### config.mk
export PLATFORM = asap7
export DESIGN_NAME = fpmul_arb
export DESIGN_NICKNAME = d
export VERILOG_FILES = /design/src/rtl/fpmul_arb.sv
export SDC_FILE = /design/constraint.sdc
export NUM_CORES = 1
export LEC_CHECK = 0
export ABC_AREA = 1
export ABC_CLOCK_PERIOD_IN_PS = 239
export BUFFER_PORTS_ARGS = -buffer_cell BUFx2_ASAP7_75t_R
export CORE_UTILIZATION = 46
export CORNER = BC
export DETAILED_ROUTE_END_ITERATION = 10
export PLACE_DENSITY = 0.92
export SKIP_LAST_GASP = 1
export SLEW_MARGIN = 20
export SYNTH_ARGS = -nofsm -noshare
export SYNTH_HDL_FRONTEND = slang
export SYNTH_SLANG_ARGS = --single-unit
### constraint.sdc
# times in ps, capacitances in fF
create_clock -name clk -period 239 [get_ports clk]
set_input_delay 35.85 -clock clk [delete_from_list [all_inputs] [get_ports clk]]
set_output_delay 35.85 -clock clk [all_outputs]
set_load 1 [all_outputs]
### src/rtl/fpmul_arb.sv
// Round-robin front end for one shared fpmul: grants one requester at a time,
// sequences Start/Done with a recovery gap and watchdog, returns a tagged response.
module fpmul_arb #(
  parameter int N_REQ    = 4,
  parameter int IDLE_GAP = 2,
  parameter int TIMEOUT  = 64
) (
  input  logic                           clk,
  input  logic                           rst,
  input  logic [N_REQ-1:0]               req_valid,
  output logic [N_REQ-1:0]               req_ready,
  input  logic [N_REQ-1:0][31:0]         req_a,
  input  logic [N_REQ-1:0][31:0]         req_b,
  output logic [31:0]                    mul_a,
  output logic [31:0]                    mul_b,
  output logic                           mul_start,
  input  logic                           mul_done,
  input  logic [31:0]                    mul_p,
  input  logic [4:0]                     mul_flags,
  output logic                           rsp_valid,
  input  logic                           rsp_ready,
  output logic [$clog2(N_REQ)-1:0]       rsp_id,
  output logic [31:0]                    rsp_p,
  output logic [4:0]                     rsp_flags,
  output logic                           rsp_err
  ,output logic                          busy
);
  localparam int IW = $clog2(N_REQ);
  localparam int TW = $clog2(TIMEOUT);
  localparam int GW = $clog2(IDLE_GAP + 1);

  typedef enum logic [2:0] {S_GAP, S_IDLE, S_ISSUE, S_WAIT, S_RESP} state_t;

  state_t          state_q;
  logic [GW-1:0]   gap_q;
  logic [TW-1:0]   tmr_q;
  logic [IW-1:0]   ptr_q, ptr_d, id_q, win;
  logic [31:0]     a_q, b_q, p_q;
  logic [4:0]      fl_q;
  logic            err_q, found;
  logic [IW:0]     sum;

  // Search ptr, ptr+1, ... wrapping; first valid requester wins.
  always_comb begin
    win   = '0;
    found = 1'b0;
    sum   = '0;
    for (int k = 0; k < N_REQ; k++) begin
      sum = {1'b0, ptr_q} + (IW+1)'(k);
      if (sum >= (IW+1)'(N_REQ)) sum = sum - (IW+1)'(N_REQ);
      if (!found && req_valid[sum[IW-1:0]]) begin
        found = 1'b1;
        win   = sum[IW-1:0];
      end
    end
  end

  assign ptr_d     = (id_q == IW'(N_REQ-1)) ? '0 : id_q + 1'b1;
  assign req_ready = (state_q == S_IDLE && found) ? (N_REQ'(1) << win) : '0;
  assign mul_start = (state_q == S_ISSUE);
  assign rsp_valid = (state_q == S_RESP);
  assign busy      = (state_q != S_IDLE);
  assign mul_a     = a_q;
  assign mul_b     = b_q;
  assign rsp_id    = id_q;
  assign rsp_p     = p_q;
  assign rsp_flags = fl_q;
  assign rsp_err   = err_q;

  always_ff @(posedge clk) begin
    if (rst) begin
      state_q <= S_GAP;
      gap_q   <= '0;
      tmr_q   <= '0;
      ptr_q   <= '0;
      id_q    <= '0;
      a_q     <= '0;
      b_q     <= '0;
      p_q     <= '0;
      fl_q    <= '0;
      err_q   <= 1'b0;
    end else begin
      case (state_q)
        S_GAP: begin
          gap_q <= gap_q + 1'b1;
          if (gap_q == GW'(IDLE_GAP-1)) state_q <= S_IDLE;
        end
        S_IDLE: if (found) begin
          id_q    <= win;
          a_q     <= req_a[win];
          b_q     <= req_b[win];
          state_q <= S_ISSUE;
        end
        S_ISSUE: begin
          tmr_q   <= '0;
          state_q <= S_WAIT;
        end
        S_WAIT: begin
          tmr_q <= tmr_q + 1'b1;
          // Done takes priority over a simultaneous watchdog expiry.
          if (mul_done) begin
            p_q     <= mul_p;
            fl_q    <= mul_flags;
            err_q   <= 1'b0;
            state_q <= S_RESP;
          end else if (tmr_q == TW'(TIMEOUT-2)) begin
            p_q     <= 32'h7FC0_0000;
            fl_q    <= 5'b01000;
            err_q   <= 1'b1;
            state_q <= S_RESP;
          end
        end
        S_RESP: if (rsp_ready) begin
          ptr_q   <= ptr_d;
          gap_q   <= '0;
          state_q <= S_GAP;
        end
        default: state_q <= S_GAP;
      endcase
    end
  end
endmodule
==> Word-level counts from Yosys, hierarchy flattened <==
Cells that the tools add are included.
{ "totals": {"reg_bits": 117, "output_inout_bits": 111, "ramBits": 0, "n_memories": 0, "rom_bits": 0, "latch_bits": 0} }
{ "op_classes": {"order_cmp": 9, "n_reduce_logical": 16, "add_sub_neg": 10, "div": 0, "n_bitwise": 0, "n_mul": 0, "shift": 1, "n_mux": 41, "eq_ne": 12} }
{ "op_table": {"columns": ["op", "count"], "rows": [
  ["$bmux W32 S2", 2],
  ["$mux W32", 4],
  ["$mux W2", 10],
  ["$lt A2 B3 Y1 const B", 5],
  ["$mux W3", 5],
  ["$pmux W3 S5", 1],
  ["$pmux W6 S2", 1],
  ["$mux W1", 10],
  ["$mux W5", 2],
  ["$ge A3 B3 Y1 const B", 3],
  ["$bmux W1 S2", 4],
  ["$reduce_and A2 Y1", 4],
  ["$sub A2 B1 Y2 const B", 4],
  ["$add A2 B2 Y3 const B", 2],
  ["$add A6 B1 Y6 const B", 1],
  ["$eq A3 B2 Y1 const B", 2],
  ["$eq A6 B6 Y1 const B", 1],
  ["$reduce_bool A2 Y1", 3],
  ["$add A2 B1 Y2 const B", 2],
  ["$logic_and A1 B1 Y1", 4],
  ["$mux W4", 1],
  ["$ne A2 B2 Y1 const B", 2],
  ["$pmux W2 S2", 1],
  ["$reduce_and A4 Y1", 1],
  ["other kinds (12)", 14]
]} }

==> Longest topological paths before layout <==
Gate-level depths: netlist of the first run.
{ "depth": {"depth_word": 16, "ltp_mapped": 14, "ltp_nobuf": 12} }

==> Worst setup path before layout of the first run <==
No wires, ideal clock.
{ "synth_path": {"path_type": "flip-flop to output port", "from": "reg ptr_q[0]", "to": "out req_ready[3]", "path_buffers": 2, "slack_ps": -31.4, "path_stages_with_launch": 12, "t_arrival_ps": 234.6, "cell_sequence": "DFFHQNx1 BUFx3 INVx2 NOR2x1 NOR2x1 NOR2x1 NAND2x1 AND2x4 INVx1 NOR2x2 BUFx3 AND2x2"} }
{ "synth_via": {"elab_chain_cells": 16, "word_cells_on_any_way": 40, "cone_classes": "add/sub (7); order compare (4); shift (1); mux (21); reduce/logical (7)"} }
{ "synth_lines": {"columns": ["element", "line", "text"], "rows": [
  ["from (decl)", "37", "logic [IW-1:0] ptr_q, ptr_d, id_q, win;"],
  ["from (signal assigned)", "114", "ptr_q <= ptr_d;"],
  ["branches (longest 15 deep; another with $add A2 B1 Y3)", null, null],
  ["$mux W4 *", "59", "assign req_ready = (state_q == S_IDLE && found) ? (N_REQ'(1) << win) : '0;"],
  ["to (decl)", "11", "output logic [N_REQ-1:0] req_ready,"]
]} }
Mark *: on every way between the ends. The select of a mux whose other input is x is not followed.

==> Worst setup path in the final report of the first run <==
{ "layout_path": {"from": "reg ptr_q[0]", "to": "out req_ready[0]"} }
Same word-level chain as after synthesis.

==> metrics, run 1 <==
status finished, violations left; failing checks negative setup slack; CP Data Required Time 203 ps; Syn. warnings 1; area grow syn2layout 53.0%; DRT iter0 DRCs 139; diode count 0; Via-to-Cell Ratio 6.79; max_cap viols 0; Die Area 345 um2; GPL Wtd Cong 0.603; Hold Crit Start req_a[61]; critical path, cell by cell BUFx6f -> XOR2x2 -> INVx3 -> BUFx6f -> NOR2x2 -> OAI21x1 -> OAI21x1 -> NOR2x2 -> NAND2x2 -> BUFx3 -> NOR2x2 -> BUFx2; Pwr Density 19600 nW/um2; fmax 3220 MHz; endpoint class of the critical path output port; clock root buffer BUFx4; CTS buffer count 17; syn nets 1439; Die W 18.6 um; RSZ-0062 raised after global routing true; mapped cell area 127 um2; grt ovf 0; Max FO, Critical Path 5; DIE HEIGHT 18.6 um; row count 61; placed cell count 1683; Post-synth top flop DFFHQNx1; Worst R2R Path Depth 16; drt total wl 4.34 mm; htree depth 4; Seq/Total Area, Yosys 27.0%; share of Yosys cell area claimed by the top area cell type 27.0%; Min-Delay Path Class input port to register; layout cell share with drive strength beyond 1 50.0%; Final Setup Violations 68; final hold vios 0; fin crit share 130%; M4 routed WL 630 um; CP delay by family, top buffers and inverters; routed length on M2 1.29 mm; most used cell, CP NOR2x2; worst slew pin tran 103 ps; uppermost layer routed M5; routed wl M3 2.14 mm; count of input and output buffers 411; drt wl/cell 2.30 um; clk_skew 6.17 ps; CP max stage cell DFFHQNx1; Layout Cells excl Fill 1889; CTS clk-pin slew, worst paths 12 ps; clk sinks 117; Max Buffers Root-to-Sink 2; flops & latches, synth 117; GRT Total Usage 14.3%; max-slew violations 0; vias in the first global route 12465; type of the worst setup path register to output port; Post-Syn Instances 1138; WP data arrival 275 ps; Mean Syn Cell Area 0.111 um2; final antenna-violating net count 0; Leak Pwr 0.132 uW; HPWL after DPL 2.98 mm; async set-reset flop share out of synthesis 0%; cell depth of the worst hold path 5; FF-to-FF End mul_b[28]$_SDFFE_PP0P_; top post-synthesis cells by count NOR2x1 (227), AOI21x1 (158), INVx1 (132), DFFHQNx1 (117), OAI21x1 (116); IO Pins 412; post-synth top area cell DFFHQNx1; most numerous cell in the Yosys netlist NOR2x1; Initial Util 46.5%; worst setup margin -71.6 ps; Worst path max stage delay 42 ps; first-pass GRT wire length 6.29 mm; drt drc 0; Hold EP mul_a[29]$_SDFFE_PP0P_; top cells by area, synth DFFHQNx1 (27%), NOR2x1 (16%), AOI21x1 (15%); Vias 12826; flop2flop setup slack -57 ps; DR pass1 iterations 4; Reg2Reg Launch Point ptr_q[0]$_SDFFE_PP0P_; largest net degree at the start of global routing 38; Buf/Inv on CP 5; Core ar. 272 um2; Skew-Pair Late Insertion Delay 64 ps; Netlist cell types 26; Startpoint Class register; Slew headroom 67.9%; crit path time final 311 ps; Setup Slack @ Placement -25.9 ps; Max rail drop VDD 8.17 mV; Nets 2055; CTS tree built
layout by cell type, fill, tap and decap left out, types with 8 or more instances in the layout:
| master | count |
|---|---|
| AND2x2 | 25 |
| AND2x4 | 10 |
| AND3x1 | 35 |
| AO21x1 | 42 |
| AOI21x1 | 158 |
| BUFx10 | 17 |
| BUFx12f | 30 |
| BUFx2 | 535 |
| BUFx3 | 70 |
| BUFx6f | 39 |
| DFFHQNx1 | 117 |
| INVx1 | 131 |
| NAND2x1 | 82 |
| NAND2x2 | 11 |
| NOR2x1 | 197 |
| NOR2x2 | 31 |
| OA211x2 | 8 |
| OA21x2 | 55 |
| OAI21x1 | 116 |
| OR2x2 | 25 |
cell type report:
| class | count | area [um2] |
|---|---|---|
| clock buffers | 19 | 4.24 |
| fillers | 1170 | 78.5 |
| well taps | 122 | 3.56 |
| clock inverters | 13 | 3.47 |
| flip-flops and latches | 117 | 34.1 |
| multi-input cells | 803 | 82.8 |
| repair buffers | 680 | 59.5 |
| inverters | 135 | 6.02 |
metrics by stage:
stage / instance area [um2] / power [uW] / hold slack, ps / util (%) / TNS [ps]
after global placement: 166 / 2620 / 45.1 / 61.0 / -1178
after CTS: 188 / 3740 / 0.0346 / 69.1 / -2302
final: 194 / 3800 / 1.54 / 71.2 / -3041
after floorplan: 131 / 2170 / 44.1 / - / -940
after detailed placement: 166 / 2630 / 45.1 / 61.0 / -1436
after global routing: 194 / 3910 / 0.103 / 71.2 / -3695
logic make-up (layout without fill, tap and decap cells):
family                 count (synthesis)  count (layout)  share of synthesized area (%)
buffers and inverters                218             847                           9.84
flip-flops                           117             117                           27.0
AND/OR/NAND/NOR                      420             420                           29.4
XOR/XNOR                               3               3                          0.380
AO/OA/AOI/OAI                        380             380                           33.4
report_power, final:
| group | internal, uW | total, uW | switching, uW |
|---|---|---|---|
| Sequential | 1040 | 1150 | 109 |
| Clock | 563 | 1000 | 439 |
| Combinational | 801 | 1660 | 855 |
| Total | 2400 | 3800 | 1400 |
worst min-delay path, cell delays in order:
cell     delay (ps)
BUFx2            11
OAI21x1           8
NOR2x1            6
NOR2x1            7
AOI21x1           7
repair_timing:
item                                    4_1_cts  5_1_grt
setup buffers                                24        9
endpoints found under the hold margin        90       20
pin swaps                                    15       35
gates resized for setup                      79       50
endpoints found under the setup margin       69       70
cloned                                        9       10
hold buffers                                106       21
per-layer routing:
layer / track usage [%] / vias up
M3: 29.7 / 1139
M4: 6.46 / 250
M7: 0 / -
M5: 4.99 / 0
M1: - / 4870
M2: 28.5 / 6567
M6: 0 / 0
worst max-delay path by stage:
stage | from | to | slack (ps) | depth (start not counted)
final | ptr_q[0]$_SDFFE_PP0P_ | req_ready[0] | -72 | 12
after floorplan | ptr_q[0]$_SDFFE_PP0P_ | req_ready[3] | -19 | 12
after CTS | ptr_q[0]$_SDFFE_PP0P_ | req_ready[0] | -74 | 12
after detailed placement | ptr_q[0]$_SDFFE_PP0P_ | mul_b[31]$_SDFFE_PP0P_ | -26 | 14
after global placement | ptr_q[0]$_SDFFE_PP0P_ | mul_b[31]$_SDFFE_PP0P_ | -22 | 14
after global routing | ptr_q[0]$_SDFFE_PP0P_ | req_ready[2] | -82 | 12
state kept, by name (all words and copies together) (netlist names):
signal / count
mul_a: 32
mul_b: 32
rsp_p: 32
tmr_q: 6
rsp_flags: 5
state_q: 3
gap_q: 2
ptr_q: 2
rsp_id: 2
rsp_err: 1
Note: power is estimated with default switching activity, not from simulation.
==> run 2, diff against run 1 <==
--- a/config.mk
+++ b/config.mk
@@ -6,12 +6,13 @@
 export NUM_CORES = 1
 export LEC_CHECK = 0
 export ABC_AREA = 1
-export ABC_CLOCK_PERIOD_IN_PS = 239
+export ABC_CLOCK_PERIOD_IN_PS = 299
 export BUFFER_PORTS_ARGS = -buffer_cell BUFx2_ASAP7_75t_R
-export CORE_UTILIZATION = 46
+export CORE_ASPECT_RATIO = 0.5
+export CORE_UTILIZATION = 51
 export CORNER = BC
 export DETAILED_ROUTE_END_ITERATION = 10
-export PLACE_DENSITY = 0.92
+export PLACE_DENSITY = 0.95
 export SKIP_LAST_GASP = 1
 export SLEW_MARGIN = 20
 export SYNTH_ARGS = -nofsm -noshare
==> constraint.sdc (replaced) <==
# times in ps, capacitances in fF
create_clock -name clk -period 299 [get_ports clk]
set_input_delay 44.85 -clock clk [delete_from_list [all_inputs] [get_ports clk]]
set_output_delay 44.85 -clock clk [all_outputs]
set_load 1 [all_outputs]
==> run 2 against run 1 <==
Clock-buffer cell count unchanged. Critical endpoint is now req_ready[2]. Clock skew decreased by 1.2 ps. The run still ends with negative setup slack unresolved. Sequential cell count unchanged.
==> metrics, run 2 (synthesis results as in run 1) <==
status finished, violations left (unchanged); failing checks negative setup slack (unchanged); GRT Total Usage 14.4% (was 14.3%); Nets 1858 (was 2055); Power, Total 3120 uW (was 3800 uW); count of input and output buffers 411 (unchanged); commonest non-fill, non-tap cell in the layout BUFx2 (unchanged); clk sinks 117 (unchanged); Startpoint Class register (unchanged); DIE HEIGHT 13.1 um (was 18.6 um); Skew-Pair Late Insertion Delay 60 ps (was 64 ps); CTS Hold Bufs 0 (was 106); CTS tree built (unchanged); placed cell count 1586 (was 1683); clk_skew 4.95 ps (was 6.17 ps); type of the worst setup path register to output port (unchanged); RSZ-0062 raised after global routing true (unchanged); Max Buffers Root-to-Sink 2 (unchanged); final hold vios 0 (unchanged); crit path time final 324 ps; Min-Delay Path Class input port to register (unchanged); Final Setup Violations 26 (was 68); drt drc 0 (unchanged); cell depth of the worst hold path 2 (was 5); DR pass1 iterations 4 (unchanged); DRT iter0 DRCs 165 (was 139); Slew headroom 46.7% (was 67.9%); Fin Hold WS 9.23 ps (was 1.54 ps); Setup Slack @ Placement 10.5 ps (was -25.9 ps); routed length on M2 1.10 mm (was 1.29 mm); fill count 932 (was 1170); first-pass GRT wire length 5.86 mm (was 6.29 mm); endpoint class of the critical path output port (unchanged); final antenna-violating net count 0 (unchanged); CP max stage cell DFFHQNx2 (was DFFHQNx1); clock root buffer BUFx8 (was BUFx4); max_cap viols 0 (unchanged); fin crit share 108%; Pwr Density 18000 nW/um2 (was 19600 nW/um2); Die Area 319 um2 (was 345 um2); WP data arrival 279 ps (was 275 ps); IO Pins 412 (unchanged); worst setup margin -25.3 ps (was -71.6 ps); Buf/Inv on CP 4 (was 5); Via-to-Cell Ratio 7.35 (was 6.79); vias in the first global route 11707 (was 12465); HPWL after DPL 3.00 mm (was 2.98 mm); Max FO, Critical Path 5 (unchanged); grt ovf 0 (unchanged); Core ar. 240 um2 (was 272 um2); GPL Wtd Cong 0.656 (was 0.603); drt wl/cell 2.43 um (was 2.30 um); area of the multi-input gates 81.2 um2 (was 82.8 um2); Worst R2R Path Depth 13 (was 16); critical path, cell by cell BUFx6f -> BUFx6f -> NAND2x2 -> OAI21x1 -> NOR2x1 -> OAI21x1 -> NAND2x2 -> OAI21x1 -> BUFx10 -> NAND2x2 -> NOR2x1 -> BUFx3 (was BUFx6f -> XOR2x2 -> INVx3 -> BUFx6f -> NOR2x2 -> OAI21x1 -> OAI21x1 -> NOR2x2 -> NAND2x2 -> BUFx3 -> NOR2x2 -> BUFx2); area grow syn2layout 36.9% (was 53.0%); fmax 3080 MHz; setup total negative slack -151 ps (was -3041 ps); register area 34.1 um2 (about the same); CP Data Required Time 254 ps (was 203 ps); worst slew pin tran 171 ps (was 103 ps); Layout Cells excl Fill 1650 (was 1889); largest net degree at the start of global routing 53 (was 38); CP delay by family, top buffers and inverters (unchanged); routed wl M3 1.97 mm (was 2.14 mm); Vias 12123 (was 12826); Max rail drop VDD 8.04 mV (was 8.17 mV); Initial Util 52.7% (was 46.5%); layout cell share with drive strength beyond 1 42.5% (was 50.0%); drt total wl 4.01 mm (was 4.34 mm); row count 40 (was 61); Worst path max stage delay 50 ps (was 42 ps); diode count 0 (unchanged); CTS buffer count 17 (unchanged); max-slew violations 0 (unchanged); Die W 24.3 um (was 18.6 um); Leak Pwr 0.115 uW (was 0.132 uW); M4 routed WL 550 um (was 630 um); CTS clk-pin slew, worst paths 11 ps (was 12 ps); htree depth 4 (unchanged); CP Depth 12 (unchanged); most frequent cells in the layout BUFx2 (409), NOR2x1 (213), AOI21x1 (158), INVx1 (130) (was BUFx2 (535), NOR2x1 (197), AOI21x1 (158), INVx1 (131), DFFHQNx1 (117))
-- run 2: cell count changes in the layout (fill, tap and decap cells not counted), sizes merged --
cell,delta
INV,+3
CKINVDC,-3
BUF,-197
-- run 2: metrics by stage --
stage / instance area, um2 / util [%]
finish: 173 / 72.1
CTS: 169 / 70.5
global placement: 157 / 65.5
global route: 173 / 72.1
detailed placement: 157 / 65.5
floorplan: 127 / -
-- run 2: final timing paths --
kind                             to             startpoint  slack, ps
min          rsp_p[18]$_SDFFE_PP0P_                    rst          9
max                    req_ready[2]  ptr_q[0]$_SDFFE_PP0P_        -25
min reg2reg   mul_a[9]$_SDFFE_PP0P_  mul_a[9]$_SDFFE_PP0P_         46
max reg2reg  mul_b[29]$_SDFFE_PP0P_  ptr_q[0]$_SDFFE_PP0P_         -5
-- run 2: worst reg2reg max path, stage delays in order, from the launching register on --
cell      delay [ps]
DFFHQNx2          50
BUFx6f            19
XOR2x2            29
INVx3             11
NAND2x2           13
NAND2x1           11
BUFx3             15
NAND2x1           13
NOR2x1            16
BUFx24            25
OAI21x1           65
AOI21x1           11
NOR2x1            12
AOI21x1            8
-- run 2: area by class of cell --
class	count	area share [%]
clock inverter	13	1.65
multi-input combinational	803	46.9
tap	80	1.35
clock buffer	19	3.57
timing repair buffer	483	23.4
inverter	135	3.51
sequential	117	19.7
-- run 2: where the power goes --
part	total, uW	internal [uW]	switching [uW]
combinational	1170	530	645
clock	1030	643	383
sequential	923	832	91.1
-- run 2: repair_timing --
item	CTS	global route
cloned	1	8
setup buffers	18	5
resized for setup	28	48
pin swaps	9	6
setup endpoints to repair	4	50
-- run 2: layer usage --
metal / GRT usage (%) / vias to the layer above / share of wire [%]
M3: 29.7 / 1168 / 49
M4: 5.70 / 411 / 14
M2: 26.8 / 6066 / 27
M6: 0.0193 / 0 / 0
M5: 8.31 / 2 / 9.6
M1: - / 4476 / -
M7: 0.0888 / - / 0
==> run 3, diff against run 2 <==
--- a/config.mk
+++ b/config.mk
@@ -12,6 +12,7 @@
 export CORE_UTILIZATION = 51
 export CORNER = BC
 export DETAILED_ROUTE_END_ITERATION = 10
+export HOLD_SLACK_MARGIN = 10.0
 export PLACE_DENSITY = 0.95
 export SKIP_LAST_GASP = 1
 export SLEW_MARGIN = 20
==> run 3 against run 2 <==
Largest cell class unchanged. Clock power barely moved. The flow still finishes with violations (negative setup slack). Sequential power barely moved. Maximum frequency fell by 0.63%. Critical path type unchanged.
==> metrics, run 3 (synthesis results as in run 1) <==
status finished, violations left (unchanged); failing checks negative setup slack (unchanged); max_cap viols 0 (unchanged); Via-to-Cell Ratio 7.31 (was 7.35); Die Area 319 um2 (unchanged); CTS clk-pin slew, worst paths 12 ps (was 11 ps); placed cell count 1586 (unchanged); grt ovf 0 (unchanged); Vias 12418 (was 12123); DR pass1 iterations 4 (unchanged); clock root buffer BUFx8 (unchanged); IO Pins 412 (unchanged); RSZ-0062 raised after global routing true (unchanged); most frequent cells in the layout BUFx2 (461), NOR2x1 (220), AOI21x1 (158), INVx1 (130) (was BUFx2 (409), NOR2x1 (213), AOI21x1 (158), INVx1 (130)); max-slew violations 0 (unchanged); final antenna-violating net count 0 (unchanged); Leak Pwr 0.117 uW (was 0.115 uW); Slew headroom 56.6% (was 46.7%); setup total negative slack -219 ps (was -151 ps); drt total wl 4.11 mm (was 4.01 mm); Startpoint Class register (unchanged); diode count 0 (unchanged); drt wl/cell 2.42 um (was 2.43 um); DIE HEIGHT 13.1 um (unchanged); Final Setup Violations 27 (was 26); routed length on M2 1.13 mm (was 1.10 mm); M4 routed WL 532 um (was 550 um); Min-Delay Path Class input port to register (unchanged); fill count 887 (was 932); CTS buffer count 17 (unchanged); Fin Hold WS 11.5 ps (was 9.23 ps); clk sinks 117 (unchanged); WP data arrival 282 ps (was 279 ps); Max rail drop VDD 7.28 mV (was 8.04 mV); worst slew pin tran 139 ps (was 171 ps); final hold vios 0 (unchanged); Pwr Density 17800 nW/um2 (was 18000 nW/um2); Core ar. 240 um2 (unchanged); vias in the first global route 12013 (was 11707); routed wl M3 2.03 mm (was 1.97 mm); largest net degree at the start of global routing 53 (unchanged); row count 40 (unchanged); fmax 3060 MHz (was 3080 MHz); worst setup margin -27.4 ps (was -25.3 ps); Die W 24.3 um (unchanged); Nets 1906 (was 1858); cell depth of the worst hold path 4 (was 2); GPL Wtd Cong 0.656 (unchanged); clk_skew 6.69 ps (was 4.95 ps); Initial Util 52.7% (unchanged); GRT Total Usage 15.0% (was 14.4%); commonest non-fill, non-tap cell in the layout BUFx2 (unchanged); Layout Cells excl Fill 1698 (was 1650); endpoint class of the critical path output port (unchanged); layout cell share with drive strength beyond 1 43.8% (was 42.5%); htree depth 4 (unchanged); Max Buffers Root-to-Sink 2 (unchanged); Skew-Pair Late Insertion Delay 62 ps (was 60 ps); area grow syn2layout 39.1% (was 36.9%); first-pass GRT wire length 6.09 mm (was 5.86 mm); CTS tree built (unchanged); DRT iter0 DRCs 137 (was 165); HPWL after DPL 3.00 mm (unchanged); drt drc 0 (unchanged); count of input and output buffers 411 (unchanged); type of the worst setup path register to output port (unchanged); crit path time final 326 ps (was 324 ps); Worst R2R Path Depth 16 (was 13); fin crit share 109% (was 108%); CP Data Required Time 254 ps (about the same); Max FO, Critical Path 5 (unchanged)
[run 3: cell count changes in the layout (fill, tap and decap cells not counted), sizes merged]
cell  before  now
BUF      502  550
[run 3: per-layer routing]
| layer | track usage [%] | vias to the layer above |
|---|---|---|
| M1 | - | 4572 |
| M2 | 27.7 | 6231 |
| M3 | 31.1 | 1197 |
| M4 | 5.68 | 414 |
| M5 | 8.88 | 4 |
| M6 | 0.0193 | 0 |
| M7 | 0.0888 | - |
[run 3: per-stage QoR]
step,instance area (um2),worst slack [ps],util [%],power [uW]
floorplan,127,19.6,-,1690
global placement,157,19.1,65.5,2020
detailed placement,157,10.5,65.5,2030
CTS,173,-19.4,71.8,3090
global route,176,-36.3,73.2,3210
finish,176,-27.4,73.2,3130
[run 3: layout make-up]
cell class              count  area [um2]  area share (%)
repair buffers            531        43.6            24.8
clock buffers              19        6.18            3.51
clock inverters            13        2.86            1.62
well taps                  80        2.33            1.33
flip-flops and latches    117        34.1            19.4
multi-input cells         803        80.8            45.9
inverters                 135        6.08            3.45
[run 3: where the power goes]
| part | switching (uW) | internal [uW] | leakage [uW] |
|---|---|---|---|
| clock | 385 | 643 | 0.00774 |
| combinational | 645 | 536 | 0.0897 |
| sequential | 90.4 | 832 | 0.0192 |
[run 3: worst max-delay path, cell delays in order (launching register included)]
cell and delay, ps:
DFFHQNx2 50, BUFx6f 20, BUFx6f 15, NAND2x2 8, OAI21x1 17, NOR2x1 15
OAI21x1 14, NAND2x2 13, OAI21x1 16, BUFx10 21, NAND2x2 8, NOR2x1 7
BUFx3 14
[run 3: what timing repair did]
action / CTS / global route
hold buffers: 44 / 8
setup buffers: 18 / 4
setup endpoints to repair: 4 / 50
pin swaps: 9 / 5
hold endpoints to repair: 43 / 8
gates cloned: 1 / 5
resized for setup: 28 / 34
[run 3: final timing paths]
path	startpoint	end	slack [ps]
worst min-delay path	mul_p[12]	rsp_p[12]$_SDFFE_PP0P_	12
worst min register to register	mul_b[19]$_SDFFE_PP0P_	mul_b[19]$_SDFFE_PP0P_	46
worst max register to register	ptr_q[0]$_SDFFE_PP0P_	mul_a[5]$_SDFFE_PP0P_	-10
worst max-delay path	ptr_q[0]$_SDFFE_PP0P_	req_ready[2]	-27
